[src/rtl/apb_reg_bank.sv]
`default_nettype none
// ============================================================================
//  Module      : apb_reg_bank
//  Description : APB3 register bank with RW control words, RO status words,
//                programmable wait states, PSLVERR on bad accesses and
//                per-word write pulses. Optional interrupt pending/mask
//                registers are enabled by defining APB_REG_BANK_IRQ_EN.
//  Revision    : 1.0  initial release
// ============================================================================
module apb_reg_bank #(
    parameter int ADDR_WIDTH  = 8,
    parameter int DATA_WIDTH  = 32,
    parameter int NUM_CTRL    = 4,
    parameter int NUM_STAT    = 4,
    parameter int WAIT_STATES = 0,
    parameter int NUM_IRQ     = 8
) (
    input  logic                           PCLK,
    input  logic                           PRESET,
    input  logic                           PSEL,
    input  logic                           PENABLE,
    input  logic                           PWRITE,
    input  logic [ADDR_WIDTH-1:0]          PADDR,
    input  logic [DATA_WIDTH-1:0]          PWDATA,
    output logic [DATA_WIDTH-1:0]          PRDATA,
    output logic                           PREADY,
    output logic                           PSLVERR,
    input  logic [NUM_STAT*DATA_WIDTH-1:0] ext_status,
    output logic [NUM_CTRL*DATA_WIDTH-1:0] ext_control,
    output logic [NUM_CTRL-1:0]            ctrl_wr_pulse,
    input  logic [NUM_IRQ-1:0]             irq_src,
    output logic                           irq_o
);

    localparam logic [ADDR_WIDTH-1:0] c_CTRL_END = ADDR_WIDTH'(NUM_CTRL);
    localparam logic [ADDR_WIDTH-1:0] c_MAP_END  = ADDR_WIDTH'(NUM_CTRL + NUM_STAT);
    localparam logic [3:0]            c_WAIT     = 4'(WAIT_STATES);

    logic                           w_access;
    logic                           w_ready;
    logic                           w_is_ctrl;
    logic                           w_is_stat;
    logic                           w_valid;
    logic                           w_err;
    logic                           w_commit;
    logic [3:0]                     r_cnt;
    logic [NUM_CTRL*DATA_WIDTH-1:0] r_ctrl;
    logic [NUM_CTRL-1:0]            r_pulse;
    logic [DATA_WIDTH-1:0]          w_rdata;

    assign w_access  = PSEL && PENABLE;
    assign w_ready   = w_access && (r_cnt == c_WAIT);
    assign w_is_ctrl = (PADDR < c_CTRL_END);
    assign w_is_stat = !w_is_ctrl && (PADDR < c_MAP_END);

`ifdef APB_REG_BANK_IRQ_EN
    localparam logic [ADDR_WIDTH-1:0] c_PEND_IDX = ADDR_WIDTH'(NUM_CTRL + NUM_STAT);
    localparam logic [ADDR_WIDTH-1:0] c_MASK_IDX = ADDR_WIDTH'(NUM_CTRL + NUM_STAT + 1);

    logic               w_is_pend;
    logic               w_is_mask;
    logic [NUM_IRQ-1:0] w_rise;
    logic [NUM_IRQ-1:0] w_clr;
    logic [NUM_IRQ-1:0] r_irq_prev;
    logic [NUM_IRQ-1:0] r_pend;
    logic [NUM_IRQ-1:0] r_mask;
    logic               r_irq;

    assign w_is_pend = (PADDR == c_PEND_IDX);
    assign w_is_mask = (PADDR == c_MASK_IDX);
    assign w_valid   = w_is_ctrl || w_is_stat || w_is_pend || w_is_mask;
    assign w_rise    = irq_src & ~r_irq_prev;
    assign w_clr     = (w_commit && w_is_pend) ? PWDATA[NUM_IRQ-1:0] : '0;

    // New edges are OR-ed in after the W1C clear so a coincident set wins.
    always_ff @(posedge PCLK or posedge PRESET) begin
        if (PRESET) begin
            r_irq_prev <= '0;
            r_pend     <= '0;
            r_mask     <= '0;
            r_irq      <= 1'b0;
        end else begin
            r_irq_prev <= irq_src;
            r_pend     <= (r_pend & ~w_clr) | w_rise;
            if (w_commit && w_is_mask) begin
                r_mask <= PWDATA[NUM_IRQ-1:0];
            end
            r_irq      <= |(r_pend & r_mask);
        end
    end

    assign irq_o = r_irq;
`else
    logic w_unused_irq;

    assign w_valid      = w_is_ctrl || w_is_stat;
    assign w_unused_irq = ^irq_src;
    assign irq_o        = 1'b0;
`endif

    assign w_err    = !w_valid || (PWRITE && w_is_stat);
    assign w_commit = w_ready && PWRITE && !w_err;

    // Counter restarts whenever the access phase ends, completed or abandoned.
    always_ff @(posedge PCLK or posedge PRESET) begin
        if (PRESET) begin
            r_cnt <= 4'd0;
        end else if (w_access && !w_ready) begin
            r_cnt <= r_cnt + 4'd1;
        end else begin
            r_cnt <= 4'd0;
        end
    end

    always_ff @(posedge PCLK or posedge PRESET) begin
        if (PRESET) begin
            r_ctrl  <= '0;
            r_pulse <= '0;
        end else begin
            r_pulse <= '0;
            for (int k = 0; k < NUM_CTRL; k++) begin
                if (w_commit && (PADDR == ADDR_WIDTH'(k))) begin
                    r_ctrl[k*DATA_WIDTH +: DATA_WIDTH] <= PWDATA;
                    r_pulse[k]                         <= 1'b1;
                end
            end
        end
    end

    always_comb begin
        w_rdata = '0;
        if (w_ready && !PWRITE && !w_err) begin
            for (int k = 0; k < NUM_CTRL; k++) begin
                if (PADDR == ADDR_WIDTH'(k)) begin
                    w_rdata = r_ctrl[k*DATA_WIDTH +: DATA_WIDTH];
                end
            end
            for (int k = 0; k < NUM_STAT; k++) begin
                if (PADDR == ADDR_WIDTH'(NUM_CTRL + k)) begin
                    w_rdata = ext_status[k*DATA_WIDTH +: DATA_WIDTH];
                end
            end
`ifdef APB_REG_BANK_IRQ_EN
            if (w_is_pend) begin
                w_rdata = DATA_WIDTH'(r_pend);
            end
            if (w_is_mask) begin
                w_rdata = DATA_WIDTH'(r_mask);
            end
`endif
        end
    end

    assign PRDATA        = w_rdata;
    assign PREADY        = w_ready;
    assign PSLVERR       = w_ready && w_err;
    assign ext_control   = r_ctrl;
    assign ctrl_wr_pulse = r_pulse;

endmodule
`default_nettype wire

[config.mk]
export PLATFORM = asap7
export DESIGN_NAME = apb_reg_bank
export DESIGN_NICKNAME = d
export VERILOG_FILES = /design/src/rtl/apb_reg_bank.sv
export SDC_FILE = /design/constraint.sdc
export NUM_CORES = 1
export LEC_CHECK = 0
export BUFFER_PORTS_ARGS = -buffer_cell BUFx4_ASAP7_75t_R
export CAP_MARGIN = 25
export CORE_MARGIN = 2.5
export CORE_UTILIZATION = 45
export CORNER = TC
export CTS_CLUSTER_DIAMETER = 25
export DETAILED_ROUTE_END_ITERATION = 6
export PLACE_DENSITY = 0.76
export SYNTH_ARGS = -nofsm -noshare
export SYNTH_HDL_FRONTEND = slang
export SYNTH_SLANG_ARGS = --single-unit
[constraint.sdc]
# times in ps, capacitances in fF
create_clock -name PCLK -period 358 [get_ports PCLK]
set_input_delay 17.9 -clock PCLK [delete_from_list [all_inputs] [get_ports PCLK]]
set_output_delay 17.9 -clock PCLK [all_outputs]
set_load 3 [all_outputs]
# Yosys cells after proc, flatten, opt, wreduce, memory -nomap -nowiden
# Index checks and enable logic that the tools add are counted.
# Widths: inputs -> output; s select.
classes:
  order_cmp: 2
  n_reduce_logical: 23
  mux: 14
  add_sub_neg: 1
  n_eq_ne: 7
op_table:
  columns: ["op", "count"]
  rows:
  - ["$mux 32", 9]
  - ["$eq 8x3->1 const B", 4]
  - ["$eq 8x2->1 const B", 2]
  - ["$logic_and 1x1->1", 14]
  - ["$eq 8x1->1 const B", 1]
  - ["$logic_not 8->1", 1]
  - ["$lt 8x3->1 const B", 1]
  - ["$lt 8x4->1 const B", 1]
  - ["$logic_not 1->1", 5]
  - ["$add 4x1->4 const B", 1]
  - ["$logic_not 4->1", 1]
  - ["$mux 1", 4]
  - ["$mux 4", 1]
  - ["$logic_or 1x1->1", 2]
word_totals:
  reg_bits: 136
  in_bits: 181
  output_inout_bits: 167
  word_cells: 53

# Longest topological paths before layout
# Gate-level depths: netlist (run 1).
logic_depth:
  word_depth: 10
  depth_mapped: 8
  ltp_nobuf: 5

# Worst setup path after synthesis (run 1)
# Ideal clock, no wire load.
synth_timing:
  path_type: "flip-flop to flip-flop"
  start: "reg r_cnt[0]"
  end: "reg r_ctrl[70], in the netlist ext_control[70]"
  required_time_ps: 339.2
  stages_incl_launch_ff: 8
  slack_ps: 74.9
  setup_ps: 18.8
  period_less_slack_ps: 283.1
  n_path_buf: 2
  arrival_time_ps: 264.4
  cell_sequence: "DFFASRHQNx1 NAND3x1 OR5x1 OR3x1 BUFx6f BUFx12f NAND2x1 OA21x2"
synth_between:
  elab_chain_len: 5
synth_lines:
  columns: ["item", "line", "source"]
  rows:
  - ["start, declared", "46", "logic [3:0] r_cnt;"]
  - ["start signal, assigned", "109", "r_cnt <= r_cnt + 4'd1;"]
  - ["$logic_not 4->1", "52", "assign w_ready = w_access && (r_cnt == c_WAIT);"]
  - ["$logic_and 1x1->1", "52", null]
  - ["$logic_and 1x1->1 (2 in series)", "102", "assign w_commit = w_ready && PWRITE && !w_err;"]
  - ["$logic_and 1x1->1", "122", "if (w_commit && (PADDR == ADDR_WIDTH'(k))) begin"]
  - ["end signal, assigned", "117", "r_ctrl <= '0;"]
  - ["end signal, assigned by index", "123", "r_ctrl[k*DATA_WIDTH +: DATA_WIDTH] <= PWDATA;"]
  - ["end, declared", "47", "logic [NUM_CTRL*DATA_WIDTH-1:0] r_ctrl;"]
# Every way passes these cells.
# A chain may end at the register's enable or synchronous reset.

# Final worst setup path (run 1)
layout_timing:
  start: "reg r_cnt[3]"
  end: "reg r_ctrl[94], in the netlist ext_control[94]"
# The elaborated chain is that of the path after synthesis.

==> metrics.md, run 1 <==
| Metric | Value |
|---|---|
| Status | `finished clean` |
| Setup-failing EPs final | `0` |
| Hold Path Class | `in2reg` |
| I/O pin count | `348` |
| Total power | `0.00102 W` |
| Number of nets still failing antenna checks after routing | `0` |
| DIE AREA | `468 µm²` |
| Fin. max-slew vios | `0` |
| Share of layout cells above drive strength 1 | `51.4%` |
| Final HPWL DP | `3.45 mm` |
| Crit Path Class | `reg2reg` |
| Worst-path clk slew | `17 ps` |
| DR WL/cell | `2.85 µm` |
| Inserted Diodes | `0` |
| Most frequent cells in the layout | `BUFx4 (339), OA21x2 (189), NAND2x1 (141)` |
| Clk buf depth | `2` |
| CTS root buffer | `BUFx4` |
| Final min period | `353 ps` |
| Area growth from synthesis to layout | `43.4%` |
| Routed vias | `11.5k` |
| Reg-to-Reg End | `ext_control[94]$_DFFE_PP0P_` |
| Initial core utilization | `46.4%` |
| Global-route wire length before repair | `6.41 mm` |
| PnR worst setup slack | `4.78 ps` |
| Net count reported at finish | `1,649` |
| Netlist cell types | `32` |
| Crit path capture | `ext_control[94]$_DFFE_PP0P_` |
| Register bit count reported by yosys | `136` |
| WP data arrival | `417 ps` |
| Cell mode on critical path | `BUFx3` |
| Fmax achieved | `2830 MHz` |
| Final wirelength | `4.56 mm` |
| Worst endpoint required time | `422 ps` |
| Clock sinks | `136` |
| CP max stage delay | `66 ps` |
| Core area | `269 µm²` |
| # DRC | `0` |
| Worst Setup SP | `r_cnt[3]$_DFF_PP0_` |
| Slew HR | `60.4%` |
| 1st-pass router iterations | `4` |
| Port-buffer cells | `338` |
| Power density cells | `5680 nW/µm²` |
| Die height | `21.6 µm` |
| Ys Warns | `1` |
| R2r startpoint | `r_cnt[3]$_DFF_PP0_` |
| R2R Setup Slk | `5 ps` |
| Mapped cell area | `125 µm²` |
| Most common cell after layout, fill and taps aside | `BUFx4` |
| Sequential-to-total area share from yosys stat | `41.4%` |
| GRT Util Overall | `11.3%` |
| Grt total ovfl | `0` |
| Vias per cell | `7.19` |
| Least-Margin Pin Slew | `127 ps` |
| Crit path max-delay cell type | `DFFASRHQNx1` |
| Worst VDD drop | `2.94 mV` |
| Num CTS Buffers | `17` |
| Max cap viols | `0` |
| Die X | `21.6 µm` |
| Period utilization | `98.7%` |
| Placed Cells | `1,465` |
| Filler-free cell count of the finished design | `1,600` |
| Chain of cells forming the critical path | `NAND3x1, BUFx3, BUFx3, OR5x1, OR3x1, BUFx3, NAND2x1, OA21x2` |
| H-tree depth | `4` |
| Clk_skew | `4.63 ps` |
| Cells on worst reg2reg path | `8` |
| Clk Latency, worst-skew pair | `83 ps` |
| Static Leak | `189 nW` |
| Synthesized instance count | `904` |
| Largest net degree at the start of global routing | `45` |
| CP endpoint kind | `flop` |
| Num rows | `60` |
| GP Congestion | `0.563` |
| CTS tree | `done` |
| Vias in the first global route | `10.3k` |
| Final Hold Viols | `0` |
| DP Worst Slack | `38.5 ps` |
| Startpoint class of the critical path | `flop` |
| Crit-path max FO | `24` |
| Iteration-0 DRC Markers | `201` |
| Syn avg cell area | `0.138 µm²` |
==> how the worst min path moves through the flow <==
stage                     depth (start not counted)                           to  startpoint  slack, ps
after floorplan                                   1           r_cnt[1]$_DFF_PP0_        PSEL         20
after global placement                            2           r_cnt[3]$_DFF_PP0_        PSEL         49
after detailed placement                          2   ctrl_wr_pulse[1]$_DFF_PP0_      PWRITE         50
after CTS                                         4           r_cnt[2]$_DFF_PP0_        PSEL      0.008
after global routing                              4           r_cnt[2]$_DFF_PP0_        PSEL       0.09
final                                             4  ext_control[17]$_DFFE_PP0P_  PWDATA[17]          3
==> layer usage <==
metal / GRT usage (%) / routed length (µm)
M7: 0 / 0
M6: 0 / 5
M5: 5.17 / 364
M4: 7.03 / 803
M3: 20.9 / 1970
M2: 23.1 / 1420
==> critical path, delay by kind of cell (launching register included) <==
| kind | cells | cell delay (ps) |
|---|---|---|
| compound gates | 1 | 24 |
| buf+inv | 3 | 90 |
| flops | 1 | 66 |
| simple gates | 4 | 146 |
==> cell usage after synthesis <==
library cell | count | area, µm²
OA31x2 | 10 | 2.19
TIELOx1 | 1 | 0.0437
TIEHIx1 | 1 | 0.0437
AO222x2 | 5 | 0.875
OR4x1 | 1 | 0.102
NAND2x1 | 141 | 12.3
NAND3x1 | 2 | 0.321
AND5x1 | 1 | 0.117
OA21x2 | 189 | 19.3
AND3x1 | 7 | 0.612
INVx1 | 139 | 6.08
OR2x2 | 5 | 0.437
BUFx2 | 43 | 3.13
BUFx4f | 8 | 0.933
AND4x1 | 5 | 0.510
OAI21x1 | 14 | 1.63
AO22x1 | 74 | 9.71
OAI22x1 | 4 | 0.583
XOR2x2 | 2 | 0.321
NOR3x1 | 3 | 0.481
BUFx12f | 6 | 1.57
OR3x1 | 8 | 0.700
NOR2x1 | 11 | 0.962
BUFx6f | 9 | 1.31
DFFASRHQNx1 | 136 | 51.6
AND2x2 | 10 | 0.875
AO32x1 | 10 | 1.17
AO21x1 | 13 | 1.14
OA211x2 | 24 | 2.80
BUFx3 | 6 | 0.525
OR5x1 | 2 | 0.233
AO221x1 | 14 | 2.04
==> state kept, by name, summed over array words and instances (netlist names) <==
signal / cells
ctrl_wr_pulse: 4
ext_control: 128
r_cnt: 4
==> final cells by class <==
| type | count | area [µm²] |
|---|---|---|
| clock buffer | 20 | 3.95 |
| clock inverter | 11 | 1.47 |
| fill | 1448 | 89.9 |
| inverter | 139 | 6.12 |
| multi-input combinational | 555 | 59.5 |
| sequential | 136 | 51.6 |
| tap | 120 | 3.50 |
| tie | 137 | 5.99 |
| timing repair buffer | 482 | 46.6 |
==> report_power, final <==
group	leakage [nW]	internal (W)	total, W	switching [W]
clock	7.17	0.000244	0.000446	0.000202
combinational	154	0.0000951	0.000176	0.0000808
sequential	27.7	0.000388	0.000394	0.00000572
total	189	0.000727	0.00102	0.000288
==> cell families after synthesis <==
logic type / after synthesis / share of synthesized area (%)
compound gates: 357 / 33.2
flops: 136 / 41.4
other cells: 2 / 0.0702
buf+inv: 211 / 10.9
xor+xnor: 2 / 0.257
simple gates: 196 / 14.2
==> what timing repair did <==
item,4_1_cts,5_1_grt
endpoints found under the hold margin,185,47
setup endpoints to repair,32,14
pin swaps,2,1
hold buffers,77,19
cloned,0,1
setup buffers,6,1
gates resized for setup,1,3
==> per-stage QoR <==
step	area (µm²)	hold WS [ps]	utilization, %	setup TNS, ps
global route	179	0.0884	66.5	-6.20
detailed placement	165	50.2	61.6	0
CTS	177	0.00781	65.9	0
global placement	165	49.5	61.6	0
floorplan	131	19.5	-	0
finish	179	3.08	66.5	0
Note: power is estimated with default switching activity, not from simulation.
==> inputs of run 2 (changes only) <==
==> constraint.sdc (replaced) <==
# times in ps, capacitances in fF
create_clock -name PCLK -period 358 [get_ports PCLK]
set_input_delay 71.6 -clock PCLK [delete_from_list [all_inputs] [get_ports PCLK]]
set_output_delay 71.6 -clock PCLK [all_outputs]
set_load 3 [all_outputs]
==> run 2 against run 1 <==
Against the previous run: highest routed layer is now M5; sequential share of layout area is 0.41 points higher; largest cell class unchanged; final area is 1.4% lower; first-iteration DRC count is 30% higher; die area stayed put; the run now ends with negative setup slack unresolved; setup slack worse by 45 ps; non-clock buffer count is 74 lower; largest power group unchanged.
==> metrics.md, run 2 (synthesized netlist as in run 1, its figures left out) <==
| Metric | Value |
|---|---|
| WL M2 | `1.41 mm (-0.85%)` |
| Crit path max-delay cell type | `DFFASRHQNx1` |
| Final HPWL DP | `3.52 mm (+2.0%)` |
| Final wirelength | `4.51 mm (-1.1%)` |
| Failing checks | `negative setup slack` |
| Largest delay share family, worst path | `simple AND/OR/NAND/NOR gates` |
| Net Sw Frac | `27.6% (-0.73 points)` |
| Num rows | `60 (unchanged)` |
| Cells on worst reg2reg path | `6 (-2)` |
| 1st-pass router iterations | `4 (unchanged)` |
| Grt total ovfl | `0 (unchanged)` |
| Slew HR | `54.1% (-6.3 points)` |
| Net count reported at finish | `1,575 (-4.5%)` |
| DIE AREA | `468 µm² (unchanged)` |
| Die height | `21.6 µm (unchanged)` |
| Worst VDD drop | `3.34 mV (+14%)` |
| Final Hold Viols | `0 (unchanged)` |
| Max reg flops | `128 (unchanged)` |
| NetSw | `0.000274 W (-5.0%)` |
| # fillers | `1,494 (+3.2%)` |
| GP Congestion | `0.567 (+0.57%)` |
| Max cap viols | `0 (unchanged)` |
| Comb pwr share | `16.6% (-0.7 points)` |
| H-tree depth | `4 (unchanged)` |
| Period utilization | `111% (+13 points)` |
| Hold Path Class | `in2async` |
| Inserted Diodes | `0 (unchanged)` |
| Worst endpoint required time | `286 ps (-135 ps)` |
| Clock share of power | `43.6% (-0.3 points)` |
| Die X | `21.6 µm (unchanged)` |
| WL M4 | `824 µm (+2.6%)` |
| Placed Cells | `1,490 (+1.7%)` |
| Core area | `269 µm² (unchanged)` |
| Reg-to-Reg End | `ext_control[8]$_DFFE_PP0P_` |
| Power density cells | `5620 nW/µm² (-1.2%)` |
| Share of layout cells above drive strength 1 | `48.8% (-2.7 points)` |
| Clk_skew | `5.06 ps (+0.434 ps)` |
| # DRC | `0 (unchanged)` |
| Area growth from synthesis to layout | `41.4%` |
| Num CTS Buffers | `17 (unchanged)` |
| Worst-path clk slew | `16 ps (about the same)` |
| Final min period | `398 ps (+45.2 ps)` |
| WP data arrival | `327 ps (-90 ps)` |
| Clk Latency, worst-skew pair | `84 ps (about the same)` |
| R2r startpoint | `r_cnt[3]$_DFF_PP0_` |
| Routed vias | `11.2k (-2.2%)` |
| Internal power | `0.000716 W (-1.5%)` |
| Reg area | `51.6 µm² (unchanged)` |
| DR WL/cell | `2.96 µm (+3.7%)` |
| CP endpoint kind | `output pin` |
| Seq pwr share | `39.8% (+1.0 points)` |
| Most common cell after layout, fill and taps aside | `BUFx4` |
| Area of the multi-input gates | `59.6 µm² (+0.17%)` |
| Least-Margin Pin Slew | `147 ps (+20.3 ps)` |
| Initial core utilization | `46.4% (unchanged)` |
| Setup-failing EPs final | `32 (+32)` |
| Static Leak | `196 nW (+3.6%)` |
| Status | `finished with violations` |
| Chain of cells forming the critical path | `NAND3x1, NOR2x1, AND3x4, BUFx12f, OA21x2, OA31x2, BUFx6f` |
| Buffers & Inverters on Critical Path | `2 (-1)` |
| RSZ-0062 raised after global routing | `yes` |
| Fin. max-slew vios | `0 (unchanged)` |
| Iteration-0 DRC Markers | `262 (+30%)` |
| Port-buffer cells | `338 (unchanged)` |
| Number of nets still failing antenna checks after routing | `0 (unchanged)` |
| R2R Setup Slk | `51 ps (+46 ps)` |
| CTS tree | `done` |
| CTS root buffer | `BUFx4` |
| Global-route wire length before repair | `6.34 mm (-1.1%)` |
| Fmax achieved | `2510 MHz (-11%)` |
| Worst hold slack | `12.4 ps (+9.28 ps)` |
| Filler-free cell count of the finished design | `1,525 (-4.7%)` |
| CP max stage delay | `65 ps (about the same)` |
| Crit Path Class | `reg2out` |
| GRT Util Overall | `11.3% (-0.036 points)` |
| Clk buf depth | `2 (unchanged)` |
| Largest net degree at the start of global routing | `50 (+11%)` |
| Most frequent cells in the layout | `BUFx4 (305), OA21x2 (189), NAND2x1 (141)` |
| M3 WL post-DR | `1.92 mm (-2.7%)` |
| Startpoint class of the critical path | `flop` |
| Vias in the first global route | `9,926 (-3.9%)` |
| Crit-path max FO | `8 (-67%)` |
| Clock sinks | `136 (unchanged)` |
| Vias per cell | `7.37 (+2.6%)` |
| I/O pin count | `348 (unchanged)` |
| PnR worst setup slack | `-40.4 ps (-45.2 ps)` |
run 2: cell type report:
type | instances | share of cell area (%)
multi-input cells | 555 | 33.8
flip-flops and latches | 136 | 29.3
repair buffers | 408 | 25.3
inverters | 139 | 3.48
tie cells | 137 | 3.40
clock buffers | 20 | 2.24
well taps | 120 | 1.99
clock inverters | 10 | 0.480
run 2: stage by stage:
step	worst slack, ps	setup TNS, ps	utilization [%]	total power [W]	cell area [µm²]
finish	-40.4	-1072	65.6	0.000990	176
global route	-54.9	-1518	65.6	0.00102	176
CTS	-42.5	-1110	65.6	0.000993	176
detailed placement	-40.5	-4632	62.9	0.000566	169
global placement	-37.0	-4411	62.9	0.000565	169
floorplan	5.45	0	-	0.000480	131
run 2: power groups by stage:
| stage | Sequential (W) | Combinational [W] | Clock [W] |
|---|---|---|---|
| floorplan | 0.000404 | 0.0000754 | 0 |
| global route | 0.000394 | 0.000172 | 0.000449 |
| global placement | 0.000403 | 0.000162 | 0 |
| finish | 0.000394 | 0.000165 | 0.000431 |
| CTS | 0.000394 | 0.000164 | 0.000434 |
| detailed placement | 0.000403 | 0.000163 | 0 |
run 2: how the worst max path moves through the flow:
stage / end / cells after the start / slack (ps) / startpoint
global placement: PRDATA[16] / 7 / -37 / PADDR[3]
global route: PRDATA[10] / 7 / -55 / r_cnt[2]$_DFF_PP0_
floorplan: PRDATA[25] / 7 / 5 / PADDR[2]
CTS: PRDATA[10] / 7 / -43 / r_cnt[1]$_DFF_PP0_
detailed placement: PRDATA[16] / 7 / -41 / PADDR[3]
finish: PRDATA[10] / 7 / -40 / r_cnt[1]$_DFF_PP0_
run 2: routing by layer:
| metal | vias to the layer above | part of all wire (%) | track usage (%) |
|---|---|---|---|
| M7 | - | 0 | 0 |
| M6 | 0 | 0 | 0 |
| M2 | 6080 | 31 | 22.9 |
| M4 | 209 | 18 | 7.63 |
| M3 | 1031 | 42 | 20.4 |
| M5 | 0 | 8.0 | 5.21 |
| M1 | 3924 | - | - |
run 2: repair_timing:
item / CTS / global route
resized for setup: 73 / 2
pin swaps: 3 / 1
setup endpoints to repair: 33 / 34
setup buffers: 4 / 0
hold buffers: 0 / 0
cloned: 1 / 0
==> inputs of run 3 (changes only) <==
SKIP_CTS_REPAIR_TIMING = 1   (was default)
==> run 3 against run 2 <==
Against the previous run: the flow still finishes with violations (negative setup slack); combinational power is essentially flat; count of clock-buffer cells in the layout stayed put; first-iteration DRC count increased by 6.9%; sequential power about the same; worst hold slack got worse by 0.94 ps; register-to-register slack worse by 4 ps; critical path depth stayed put; clock power hardly changed; die area stayed put; critical path type unchanged; critical endpoint is now PRDATA[15].
==> metrics.md, run 3 (synthesized netlist as in run 1, its figures left out) <==
| Metric | Value |
|---|---|
| Status | `finished with violations` |
| Failing checks | `negative setup slack` |
| Global-route wire length before repair | `6.29 mm (-0.85%)` |
| Clock sinks | `136 (unchanged)` |
| Max reg flops | `128 (unchanged)` |
| Static Leak | `195 nW (-0.14%)` |
| DP Worst Slack | `-40.5 ps (unchanged)` |
| Internal power | `0.000716 W (about the same)` |
| Die X | `21.6 µm (unchanged)` |
| Worst endpoint required time | `286 ps (about the same)` |
| Worst-path clk slew | `16 ps (about the same)` |
| CTS root buffer | `BUFx4` |
| Least-Margin Pin Slew | `150 ps (+3.20 ps)` |
| Clk Latency, worst-skew pair | `84 ps (about the same)` |
| Net count reported at finish | `1,574 (-0.063%)` |
| Comb pwr share | `16.7% (about the same)` |
| Grt total ovfl | `0 (unchanged)` |
| GRT Util Overall | `11.2% (-0.084 points)` |
| 1st-pass router iterations | `4 (unchanged)` |
| Vias per cell | `7.33 (-0.56%)` |
| Placed Cells | `1,490 (unchanged)` |
| NetSw | `0.000274 W (+0.14%)` |
| Placed cell areas | `169 µm² (unchanged)` |
| DIE AREA | `468 µm² (unchanged)` |
| GR Util M2 | `22.8% (-0.11 points)` |
| CTS tree | `done` |
| DR WL/cell | `2.96 µm (+0.22%)` |
| Share of layout cells above drive strength 1 | `48.7% (about the same)` |
| # DRC | `0 (unchanged)` |
| Worst hold slack | `11.4 ps (-0.940 ps)` |
| Vias in the first global route | `9,885 (-0.41%)` |
| Worst VDD drop | `3.34 mV (about the same)` |
| TNS Setup | `-1643 ps (-571 ps)` |
| GP Congestion | `0.567 (unchanged)` |
| Iteration-0 DRC Markers | `280 (+6.9%)` |
| Setup-failing EPs final | `33 (+3.1%)` |
| GR peak layer | `M2` |
| Design area | `176 µm² (about the same)` |
| Final wirelength | `4.52 mm (+0.16%)` |
| Filler-free cell count of the finished design | `1,524 (-0.066%)` |
| Num CTS Buffers | `17 (unchanged)` |
| Startpoint class of the critical path | `flop` |
| Fmax achieved | `2410 MHz (-4.2%)` |
| I/O pin count | `348 (unchanged)` |
| Largest net degree at the start of global routing | `50 (unchanged)` |
| H-tree depth | `4 (unchanged)` |
| Net Sw Frac | `27.7% (about the same)` |
| PnR worst setup slack | `-57.8 ps (-17.4 ps)` |
| Routed vias | `11.2k (-0.62%)` |
| Max cap viols | `0 (unchanged)` |
| Num rows | `60 (unchanged)` |
| Hold Path Class | `in2async` |
| Initial core utilization | `46.4% (unchanged)` |
| CP endpoint kind | `output pin` |
| Seq pwr share | `39.8% (about the same)` |
| Port-buffer cells | `338 (unchanged)` |
| Final Hold Viols | `0 (unchanged)` |
| Reg area | `51.6 µm² (unchanged)` |
| Clk buf depth | `2 (unchanged)` |
| Power density cells | `5630 nW/µm² (+0.12%)` |
| GR M4 Demand/Resource | `7.36% (-0.28 points)` |
| M3 usage | `20.3% (-0.083 points)` |
| Fin. max-slew vios | `0 (unchanged)` |
| Final min period | `416 ps (+17.4 ps)` |
| Number of nets still failing antenna checks after routing | `0 (unchanged)` |
| Area growth from synthesis to layout | `41.3% (about the same)` |
| Most common cell after layout, fill and taps aside | `BUFx4` |
| Most frequent cells in the layout | `BUFx4 (305), OA21x2 (189), NAND2x1 (141)` |
| Die height | `21.6 µm (unchanged)` |
| Clk_skew | `5.10 ps (+0.0346 ps)` |
| RSZ-0062 raised after global routing | `yes` |
| Crit-path max FO | `8 (unchanged)` |
| Clock share of power | `43.6% (about the same)` |
| Core area | `269 µm² (unchanged)` |
| WP data arrival | `344 ps (+17 ps)` |
| Crit Path Class | `reg2out` |
| Area of the multi-input gates | `59.5 µm² (about the same)` |
| Inserted Diodes | `0 (unchanged)` |
| Period utilization | `116% (+4.8 points)` |
| # fillers | `1,499 (+0.33%)` |
| Slew HR | `53.1% (-1.0 points)` |
| Final HPWL DP | `3.52 mm (unchanged)` |
-- run 3: cell count changes in the layout (fill, tap and decap cells not counted) --
cell,change
BUFx6f,+1
AND2x4,-1
BUFx3,-2
AND2x2,+1
-- run 3: final timing paths --
path	startpoint	endpoint	slack [ps]	depth (start not counted)
worst max-delay path	r_cnt[1]$_DFF_PP0_	PRDATA[15]	-58	7
worst min-delay path	PRESET	ext_control[5]$_DFFE_PP0P_	11	2
worst max register to register	r_cnt[1]$_DFF_PP0_	ext_control[30]$_DFFE_PP0P_	47	6
worst min register to register	ext_control[5]$_DFFE_PP0P_	ext_control[5]$_DFFE_PP0P_	70	2
max in group asynchronous	PRESET	ext_control[86]$_DFFE_PP0P_	226	3
min in group PCLK	PSEL	r_cnt[3]$_DFF_PP0_	16	2
-- run 3: cell type report --
type	instances	share of cell area [%]
clock buffer	20	2.24
clock inverter	10	0.480
inverter	139	3.48
multi-input combinational	555	33.8
sequential	136	29.3
tap	120	1.99
tie	137	3.40
timing repair buffer	407	25.3
-- run 3: metrics by stage --
stage	utilization [%]	power [W]
after floorplan	-	0.000480
after global placement	62.9	0.000565
after detailed placement	62.9	0.000566
after CTS	64.7	0.000992
after global routing	65.6	0.00102
final	65.6	0.000991
-- run 3: critical path, cell delays in order, from the launching register on --
cell and delay [ps]:
DFFASRHQNx1 74, NAND3x1 36, NOR2x1 22, AND3x4 34
BUFx6f 25, OA21x2 19, OA31x2 28, BUFx6f 19
-- run 3: per-layer routing --
layer  part of all wire [%]  wire length [µm]
M2                       31              1420
M5                      7.8               353
M6                        0                 0
M7                        0                 0
M4                       18               805
M3                       43              1940
-- run 3: power by group through the flow --
| stage | Clock [W] | Combinational, W | Sequential (W) |
|---|---|---|---|
| final | 0.000432 | 0.000165 | 0.000394 |
| after global routing | 0.000450 | 0.000172 | 0.000394 |
| after CTS | 0.000434 | 0.000164 | 0.000394 |
| after detailed placement | 0 | 0.000163 | 0.000403 |
| after global placement | 0 | 0.000162 | 0.000403 |
| after floorplan | 0 | 0.0000754 | 0.000404 |
